**src/rtl/i2s_transmitter_if.sv**
```systemverilog
// rtl/i2s_transmitter_if.sv - stereo sample handshake between producer and I2S transmitter
interface i2s_transmitter_if #(
    parameter int DATA_W = 24
) ();
    logic [DATA_W-1:0] D_L;
    logic [DATA_W-1:0] D_R;
    logic              D_Valid;
    logic              D_Ready;

    modport master (
        output D_L,
        output D_R,
        output D_Valid,
        input  D_Ready
    );

    modport slave (
        input  D_L,
        input  D_R,
        input  D_Valid,
        output D_Ready
    );
endinterface

```
**src/rtl/i2s_transmitter.sv**
```systemverilog
// rtl/i2s_transmitter.sv - I2S serializer with single-entry sample buffer and underrun mute
module i2s_transmitter #(
    parameter int DATA_W = 24
) (
    input  logic              Sclk,
    input  logic              Reset,
    i2s_transmitter_if.slave  smp,
    output logic              Lrck,
    output logic              Sdata,
    output logic              Underrun
);
    localparam int PAD = 32 - DATA_W;

    typedef enum logic {
        IDLE,
        RUN
    } state_t;

    state_t              state;
    state_t              state_next;
    logic [5:0]          bit_cnt;
    logic [5:0]          bit_cnt_next;
    logic                buf_full;
    logic [2*DATA_W-1:0] buf_data;
    logic [63:0]         shf;
    logic [63:0]         frame_image;
    logic                accept;
    logic                boundary;
    logic                load_buf;
    logic                underrun_next;

    assign smp.D_Ready  = ~buf_full & ~Reset;
    assign accept       = smp.D_Valid & smp.D_Ready;
    assign boundary     = (bit_cnt == 6'd63);
    assign bit_cnt_next = bit_cnt + 6'd1;

    // Shf[63] is the bit for slot position 1; Sdata lags Shf by one register,
    // which produces the one-bit I2S delay after each Lrck edge.
    assign frame_image = {buf_data[2*DATA_W-1:DATA_W], {PAD{1'b0}},
                          buf_data[DATA_W-1:0],        {PAD{1'b0}}};

    always_comb begin
        state_next    = state;
        load_buf      = 1'b0;
        underrun_next = 1'b0;
        if (boundary) begin
            case (state)
                IDLE: begin
                    if (buf_full) begin
                        load_buf   = 1'b1;
                        state_next = RUN;
                    end
                end
                RUN: begin
                    if (buf_full) begin
                        load_buf = 1'b1;
                    end else begin
                        underrun_next = 1'b1;
                        state_next    = IDLE;
                    end
                end
                default: state_next = IDLE;
            endcase
        end
    end

    always_ff @(posedge Sclk) begin
        if (Reset) begin
            state <= IDLE;
        end else begin
            state <= state_next;
        end
    end

    always_ff @(posedge Sclk) begin
        if (Reset) begin
            bit_cnt  <= 6'd0;
            buf_full <= 1'b0;
            buf_data <= '0;
            shf      <= '0;
            Lrck     <= 1'b0;
            Sdata    <= 1'b0;
            Underrun <= 1'b0;
        end else begin
            bit_cnt  <= bit_cnt_next;
            Lrck     <= bit_cnt_next[5];
            Sdata    <= shf[63];
            Underrun <= underrun_next;

            if (boundary) begin
                shf <= load_buf ? frame_image : 64'd0;
            end else begin
                shf <= {shf[62:0], 1'b0};
            end

            // A capture on the boundary edge wins over the clear, so the pair waits a frame.
            if (accept) begin
                buf_data <= {smp.D_L, smp.D_R};
                buf_full <= 1'b1;
            end else if (boundary) begin
                buf_full <= 1'b0;
            end
        end
    end
endmodule

```
**src/flat_wrapper.sv**
```systemverilog
// flat-port wrapper written by rule: the top's interface ports become plain ports
module i2s_transmitter_flat 
#(
    parameter int DATA_W = 24
)
  (Sclk, Reset, Lrck, Sdata, Underrun, smp_D_L, smp_D_R, smp_D_Valid, smp_D_Ready);
  i2s_transmitter_if #(.DATA_W(DATA_W)) smp_i ();
  input  logic Sclk;
  input  logic Reset;
  output logic Lrck;
  output logic Sdata;
  output logic Underrun;
  input wire logic [$bits(smp_i.D_L)-1:0] smp_D_L;
  input wire logic [$bits(smp_i.D_R)-1:0] smp_D_R;
  input wire logic [$bits(smp_i.D_Valid)-1:0] smp_D_Valid;
  output wire logic [$bits(smp_i.D_Ready)-1:0] smp_D_Ready;
  assign smp_i.D_L = smp_D_L;
  assign smp_i.D_R = smp_D_R;
  assign smp_i.D_Valid = smp_D_Valid;
  assign smp_D_Ready = smp_i.D_Ready;
  i2s_transmitter #(.DATA_W(DATA_W)) u_core (.Sclk(Sclk), .Reset(Reset), .smp(smp_i), .Lrck(Lrck), .Sdata(Sdata), .Underrun(Underrun));
endmodule
```
**config.mk**
```make
export PLATFORM = asap7
export DESIGN_NAME = i2s_transmitter_flat
export DESIGN_NICKNAME = d
export VERILOG_FILES = /design/src/rtl/i2s_transmitter_if.sv /design/src/rtl/i2s_transmitter.sv /design/src/flat_wrapper.sv
export SDC_FILE = /design/constraint.sdc
export NUM_CORES = 1
export LEC_CHECK = 0
export ABC_AREA = 1
export BUFFER_PORTS_ARGS = -buffer_cell BUFx2_ASAP7_75t_R
export CORE_ASPECT_RATIO = 0.7
export CORE_MARGIN = 1
export CORE_UTILIZATION = 40
export CORNER = BC
export CTS_CLUSTER_SIZE = 40
export DETAILED_ROUTE_END_ITERATION = 12
export SLEW_MARGIN = 20
export SYNTH_ARGS = -nofsm -noshare
export SYNTH_HDL_FRONTEND = slang
export SYNTH_SLANG_ARGS = --single-unit
```
**constraint.sdc**
```tcl
# times in ps, capacitances in fF
create_clock -name Sclk -period 160 [get_ports Sclk]
set_clock_uncertainty 15 [all_clocks]
set_input_delay 32 -clock Sclk [delete_from_list [all_inputs] [get_ports Sclk]]
set_output_delay 32 -clock Sclk [all_outputs]
set_load 0.5 [all_outputs]
```
==> reports/metrics.cfg, run 1 <==
[status]
status = finished, violations left
violations = setup timing

[critical_path]
cp_max_fo = 2
crit_top_cell = BUFx6f
cp-end-kind = output pin
startpoint_type = flop
r2r_slack_ps = -26
critPathKind = reg -> out
path_delay_family = flip-flops
required_ps = 113
path_buf_inv = 3
cp.arrival_ps = 153
path_cells = INVx2, NOR2x2, BUFx6f, BUFx6f
slowest_stage = DFFHQNx1
max_stage_delay_ps = 42

[floorplan]
die_w_um = 17.91
dieArea_um2 = 235.2
num_rows = 40
initial_core_util = 0.4132
ioPinCount = 55
core_area_um2 = 171.5
die-height_um = 13.13

[logic_synthesis]
ys.warnings.count = 1
synth.distinct_cells = 17
ys_seq_area_frac = 0.4692
avgSynthCellArea_um2 = 0.1332
synth-seq-cells = 114
syn-num-nets = 583
synthesis.area_um2 = 70.84
synth_cells = 532

[detailed_routing]
wl_mm = 1.487
wl_per_cell_um = 1.725
num_vias = 5129
drc = 0
drt_pass1_iterations = 3
drt-initial-drc-count = 46
ant_nets = 0
viasPerCell = 5.950

[timing]
final.period_utilization = 1.252
final_hold_viol_count = 0
slew_violations = 0
finalSetupViolCount = 103
layout_min_cycle_time_ps = 200.3
finalSetupTns_ps = -1739
max-slew-margin-rel = 0.7488
worstMarginPinSlew_ps = 80.37
worst_slack_ps = -40.30
fmaxAchievable_mhz = 4992
rsz0062_at_grt = true
holdWs_ps = 1.329

[clocking]
cts.sinks = 114
cts_tree = built
h-tree-depth = 4
clk_path_buf_depth = 2
clk_pin_slew_ps = 10
cts_root_buffer = BUFx4
cts_buffers = 17
clk_latency_ps = 62

[global_routing]
grt_pass1_wl_mm = 2.340
grt_max_degree = 23
overflow = 0
first_global_vias = 5035
grtUsageTotal = 0.07778

[final_layout]
syn_to_final_growth_pct = 51.06
register_area_um2 = 33.29
antennaDiodeCount = 0
instances_no_fill = 862
multiInputGateArea_um2 = 38.81
nets = 820
fillers = 806
drive_gt1_frac = 0.4680

[place]
gp_congestion = 0.5330
dpl.hpwl_um = 832.9
pre_cts_ws_ps = -25.20
place_inst = 672
port_buffers = 54

[min_path]
hold_class = in -> reg

[power]
power_leakage_nw = 73.13
p_per_area_mw_per_mm2 = 28600
peakVddDrop_mv = 11.99

[run]
maxCapViolations = 0

==> cells by family (layout without fill, tap and decap cells) <==
kind of cell / after synthesis / count (layout) / share of synthesized area
compound gates: 53 / 53 / 0.06792
buf+inv: 95 / 345 / 0.07656
flops: 114 / 114 / 0.4692
simple gates: 270 / 270 / 0.3863
==> final timing paths <==
check,end,cells after the start,startpoint
min reg2reg,u_core.shf[37]$_SDFF_PP0_,1,u_core.shf[36]$_SDFF_PP0_
min,u_core.buf_data[4]$_SDFFE_PP0P_,5,smp_D_R[4]
max,smp_D_Ready,4,u_core.buf_full$_SDFFE_PP0P_
max reg2reg,u_core.shf[58]$_SDFF_PP0_,8,u_core.Lrck$_SDFF_PP0_
==> synth_stat cells (all sizes together) <==
cell type / number / area share
AOI21: 3 / 0.0049
BUF: 36 / 0.040
OAI21: 3 / 0.0049
NOR2: 63 / 0.079
AND2: 1 / 0.0012
AO21: 47 / 0.058
INV: 59 / 0.037
NOR3: 2 / 0.0045
AND3: 52 / 0.064
NAND2: 105 / 0.13
NAND3: 47 / 0.11
DFFHQN: 114 / 0.47
==> stage by stage <==
stage               cell area (um2)  utilization  total power, mW
detailed placement            78.89       0.4601            1.431
finish                        107.0       0.6242            3.061
floorplan                     71.18            -            1.364
global placement              78.89       0.4601            1.430
CTS                           102.6       0.5984            3.038
global route                  107.0       0.6242            3.123
==> cell usage in the layout (no fill, tap or decap), types with 16 or more instances in the layout <==
cell / instances
AO21x1: 47
AND3x1: 52
BUFx6f: 25
NAND2x2: 32
BUFx10: 16
NAND3x2: 34
NOR2x1: 57
BUFx2: 177
INVx1: 56
DFFHQNx1: 111
BUFx3: 34
NAND2x1: 73
==> sequential cells by signal (all words and copies together) (netlist names) <==
| signal | flops |
|---|---|
| u_core.state | 1 |
| u_core.shf | 56 |
| u_core.buf_data | 48 |
| u_core.bit_cnt | 5 |
| u_core.Sdata | 1 |
| u_core.buf_full | 1 |
| u_core.Underrun | 1 |
| u_core.Lrck | 1 |
==> per-layer routing <==
metal,track usage,share of wire,wire length (um),vias up
M1,-,-,-,2109
M2,0.1863,0.44,648,2768
M3,0.1409,0.46,680,204
M4,0.02917,0.075,112,48
M5,0.02705,0.031,46,0
M6,0,0,0,0
M7,0,0,0,-
==> area by class of cell <==
cell class                      count  share of cell area
Tap cell                           80             0.02180
Timing Repair Buffer              253              0.2204
Sequential cell                   114              0.3110
Inverter                           59             0.02534
Timing Repair inverter              1            0.001090
Clock buffer                       29             0.05559
Clock inverter                      3            0.002044
Multi-Input combinational cell    323              0.3627
==> power breakdown <==
group	switching [mW]	total, mW	internal, mW
clock	0.469	1.51	1.04
combinational	0.207	0.397	0.190
sequential	0.0206	1.15	1.13
total	0.696	3.06	2.36
==> what timing repair did <==
item	CTS	global route
setup endpoints to repair	68	111
hold buffers	123	3
resized for setup	95	51
pin swaps	19	29
cloned	9	5
setup buffers	10	11
hold endpoints to repair	49	3
==> worst register-to-register path: stages (launching register included) <==
cell and delay [ps]:
DFFHQNx1 39, BUFx3 17, BUFx6f 13, NOR3x2 8, AOI21x1 16, BUFx6f 23, BUFx12f 27, NAND2x2 10
NAND2x1 9
(Power assumes the default switching activity.)
==> inputs of run 2 (changes only) <==
Settings changed: ABC_AREA 1 to not set, CELL_PAD_IN_SITES_DETAIL_PLACEMENT set to 2, CELL_PAD_IN_SITES_GLOBAL_PLACEMENT set to 2, CORE_UTILIZATION 40 to 36, PLACE_DENSITY_LB_ADDON set to 0.1, SLEW_MARGIN 20 to not set.
==> reports/metrics.cfg, run 2 <==
[global_routing]
grt_max_degree = 51
overflow = 0
grtUsageTotal = 0.09056
grt_pass1_wl_mm = 2.840
first_global_vias = 5683

[critical_path]
startpoint_type = flop
path_cells = BUFx6f, AND2x4, BUFx6f
crit_top_cell = BUFx6f
max_stage_delay_ps = 44
required_ps = 113
path_buf_inv = 2
slowest_stage = DFFHQNx2
cp.arrival_ps = 147
cp-end-kind = output pin
critPathKind = reg -> out
path_delay_family = flip-flops
cp_max_fo = 2

[min_path]
hold_class = in -> reg

[clocking]
h-tree-depth = 4
cts_buffers = 17
cts_tree = built
clk_pin_slew_ps = 11
clk_latency_ps = 63
cts_root_buffer = BUFx4
cts.sinks = 114
clk_path_buf_depth = 2

[timing]
fmaxAchievable_mhz = 5155
finalSetupViolCount = 113
worstMarginPinSlew_ps = 66.72
rsz0062_at_grt = true
max-slew-margin-rel = 0.7915
slew_violations = 0
final.period_utilization = 1.212
layout_min_cycle_time_ps = 194.0
worst_slack_ps = -33.98
final_hold_viol_count = 0

[final_layout]
instances_no_fill = 831
largest_reg_flops = 56
top_register = u_core.shf
layout_common_cells = BUFx2, DFFHQNx1, INVx1
final_core_util = 0.5273
nets = 785
fin_area_um2 = 97.85
largestRegisters = u_core.shf (56), u_core.buf_data (48), u_core.bit_cnt (5)
drive_gt1_frac = 0.5609
antennaDiodeCount = 0
layout_commonest_cell = BUFx2
syn_to_final_growth_pct = 44.20

[detailed_routing]
drt_pass1_iterations = 3
ant_nets = 0
wl_mm = 1.989
num_vias = 5620
wl_per_cell_um = 2.394
viasPerCell = 6.763
drc = 0
drt-initial-drc-count = 70

[logic_synthesis]
netlist.area_leader.share = 0.4899
ys_top_cells_by_count = DFFHQNx1, INVx1, OAI21x1
synth_cells = 491
yosysMostFrequentCell = DFFHQNx1
syn-num-nets = 542
avgSynthCellArea_um2 = 0.1382
synth.distinct_cells = 18
synthesis.area_um2 = 67.86
synth-seq-cells = 114
yosys.area.top_type = DFFHQNx1
async_flop_share = 0
ys.warnings.count = 1
ys_seq_area_frac = 0.4899
synth_ff_type = DFFHQNx1
synth.area.top_cells = DFFHQNx1, OAI21x1, OA211x2

[place]
dpl.hpwl_um = 931.3
pre_cts_ws_ps = -34.51
placed_area_um2 = 74.46
port_buffers = 54
place_inst = 614
gp_congestion = 0.5235

[floorplan]
num_rows = 42
die_w_um = 18.41
ioPinCount = 55
initial_core_util = 0.3657
dieArea_um2 = 248.3
die-height_um = 13.49
core_area_um2 = 185.5

[run]
maxCapViolations = 0

[power]
finalPower_mw = 3.040
p_per_area_mw_per_mm2 = 31070
peakVddDrop_mv = 13.10
power_leakage_nw = 70.37

[status]
status = finished, violations left
violations = setup timing

run 2: routing by layer:
metal / wire [um] / GRT usage / vias up
M7: 0 / 0 / -
M6: 0 / 0 / 0
M5: 49 / 0.02157 / 0
M4: 126 / 0.02680 / 50
M3: 1001 / 0.1929 / 232
M2: 811 / 0.1975 / 3124
M1: - / - / 2214
run 2: worst register-to-register path: cells and delay by family, from the launching register on:
kind,cells,stage delay (ps)
simple gates,2,69
buf+inv,2,41
flops,1,38
compound gates,1,26
run 2: repair_timing:
action,CTS,global route
setup buffers,12,8
gates resized for setup,42,40
gates cloned,12,10
hold endpoints to repair,48,9
hold buffers,135,9
setup endpoints to repair,65,114
pin swaps,8,34
run 2: metrics by stage:
stage,hold slack [ps],setup TNS (ps)
after CTS,-7.519,-1740
after detailed placement,18.17,-2107
after global routing,0.9333,-2376
after global placement,17.90,-1932
final,3.070,-2070
after floorplan,17.69,-924.0
run 2: final cells by class:
cell class | count | area, um2
Inverter | 56 | 2.537
Timing Repair Buffer | 276 | 25.03
Multi-Input combinational cell | 269 | 28.34
Clock inverter | 3 | 0.2187
Tap cell | 84 | 2.449
Clock buffer | 29 | 5.992
Fill cell | 1231 | 87.70
Sequential cell | 114 | 33.27
run 2: worst paths after layout:
kind	start	to	slack [ps]	cells after the start
min reg2reg	u_core.shf[36]$_SDFF_PP0_	u_core.shf[37]$_SDFF_PP0_	16	1
max	u_core.buf_full$_SDFFE_PP0P_	smp_D_Ready	-34	3
max reg2reg	u_core.bit_cnt[0]$_SDFF_PP0_	u_core.state$_SDFFE_PP0P_	-32	5
min	smp_D_R[1]	u_core.buf_data[1]$_SDFFE_PP0P_	3	5
run 2: cells by family (layout without fill, tap and decap cells):
group / count (synthesis) / after routing / synth area share
buffers and inverters: 109 / 364 / 0.09734
AO/OA/AOI/OAI: 150 / 150 / 0.2366
flip-flops: 114 / 114 / 0.4899
AND/OR/NAND/NOR: 116 / 117 / 0.1715
XOR/XNOR: 2 / 2 / 0.004727
run 2: power breakdown:
group          total, mW  switching, mW  internal, mW
sequential          1.15         0.0215          1.13
clock               1.53          0.483          1.05
combinational      0.360          0.152         0.208
==> inputs of run 3 (changes only) <==
Settings changed: MAX_ROUTING_LAYER set to M5.
==> reports/metrics.cfg, run 3 (synthesized netlist as in run 2, its figures left out) <==
[clocking]
cts_tree = built
h-tree-depth = 4
clk_pin_slew_ps = 10
clk_latency_ps = 60
cts.sinks = 114
clk_path_buf_depth = 2
cts_root_buffer = BUFx4
cts_buffers = 17

[timing]
finalSetupViolCount = 113
layout_min_cycle_time_ps = 193.5
slew_violations = 0
holdWs_ps = 5.135
rsz0062_at_grt = true
fmaxAchievable_mhz = 5167
worst_slack_ps = -33.55
final_hold_viol_count = 0
final.period_utilization = 1.210
worstMarginPinSlew_ps = 68.13
finalSetupTns_ps = -2051
max-slew-margin-rel = 0.7871

[detailed_routing]
ant_nets = 0
num_vias = 5391
viasPerCell = 6.615
drc = 0
wl_per_cell_um = 2.223
wl_mm = 1.812
drt_pass1_iterations = 3
drt-initial-drc-count = 158

[critical_path]
cp.arrival_ps = 147
path_delay_family = flip-flops
cp_max_fo = 2
slowest_stage = DFFHQNx2
path_cells = BUFx6f, AND2x4, BUFx6f
crit_top_cell = BUFx6f
startpoint_type = flop
cp-end-kind = output pin
path_buf_inv = 2
required_ps = 113
critPathKind = reg -> out
max_stage_delay_ps = 44

[power]
power_leakage_nw = 67.32
peakVddDrop_mv = 14.31
p_per_area_mw_per_mm2 = 29300
finalPower_mw = 2.766

[global_routing]
grt_max_degree = 51
first_global_vias = 5694
grt_pass1_wl_mm = 2.850
grtUsageTotal = 0.1180
overflow = 0

[final_layout]
top_register = u_core.shf
layout_commonest_cell = BUFx2
syn_to_final_growth_pct = 39.13
drive_gt1_frac = 0.5513
antennaDiodeCount = 0
nets = 771
largestRegisters = u_core.shf (56), u_core.buf_data (48), u_core.bit_cnt (5)
largest_reg_flops = 56
instances_no_fill = 815
layout_common_cells = BUFx2, DFFHQNx1, INVx1

[floorplan]
die-height_um = 13.49
dieArea_um2 = 248.3
num_rows = 42
ioPinCount = 55
die_w_um = 18.41
core_area_um2 = 185.5
initial_core_util = 0.3657

[place]
gp_congestion = 0.5592
pre_cts_ws_ps = -34.51
port_buffers = 54
place_inst = 614
dpl.hpwl_um = 927

[min_path]
hold_class = in -> reg

[status]
status = finished, violations left
violations = setup timing

[run]
maxCapViolations = 0

## run 3: metal layers
| metal | GRT usage | routed length (um) | up-vias | share of wire |
|---|---|---|---|---|
| M4 | 0.02617 | 76 | 45 | 0.042 |
| M6 | - | 0 | 0 | 0 |
| M1 | - | - | 2184 | - |
| M5 | 0.01975 | 36 | 0 | 0.020 |
| M2 | 0.2032 | 774 | 3005 | 0.43 |
| M3 | 0.1904 | 924 | 157 | 0.51 |
| M7 | - | 0 | - | 0 |
## run 3: layout make-up
class                      count  area [um2]
clock buffer                  29       5.147
clock inverter                 1     0.07290
fill                        1213       91.14
inverter                      56       2.508
multi-input combinational    269       28.24
sequential                   114       33.27
tap                           84       2.449
timing repair buffer         262       22.72
## run 3: repair_timing
item,in CTS,in global routing
cloned,12,1
gates resized for setup,46,20
setup buffers,15,6
hold endpoints to repair,48,9
pin swaps,21,22
hold buffers,135,9
setup endpoints to repair,65,114
## run 3: final timing paths
path                                     start                      endpoint  slack, ps  cells after the start
setup reg to reg  u_core.bit_cnt[3]$_SDFF_PP0_     u_core.shf[50]$_SDFF_PP0_        -30                      5
hold / removal                           Reset  u_core.buf_full$_SDFFE_PP0P_          5                      4
setup / recovery  u_core.buf_full$_SDFFE_PP0P_                   smp_D_Ready        -34                      3
hold reg to reg      u_core.shf[37]$_SDFF_PP0_     u_core.shf[38]$_SDFF_PP0_         18                      1
## run 3: worst register-to-register path: stages, from the launching register on
cell	delay (ps)
DFFHQNx1	38
OR5x2	50
BUFx6f	21
BUFx6f	15
OR5x1	34
OAI21x1	8
## run 3: per-stage QoR
step	util	instance area [um2]
2_1_floorplan	-	68.18
3_3_place_gp	0.4013	74.46
3_5_place_dp	0.4013	74.46
4_1_cts	0.5028	93.28
5_1_grt	0.5088	94.41
6_report	0.5088	94.41
## run 3: power breakdown
part | switching [mW] | total (mW) | internal [mW]
logic | 0.137 | 0.306 | 0.170
clock network | 0.447 | 1.31 | 0.864
registers | 0.0210 | 1.15 | 1.13
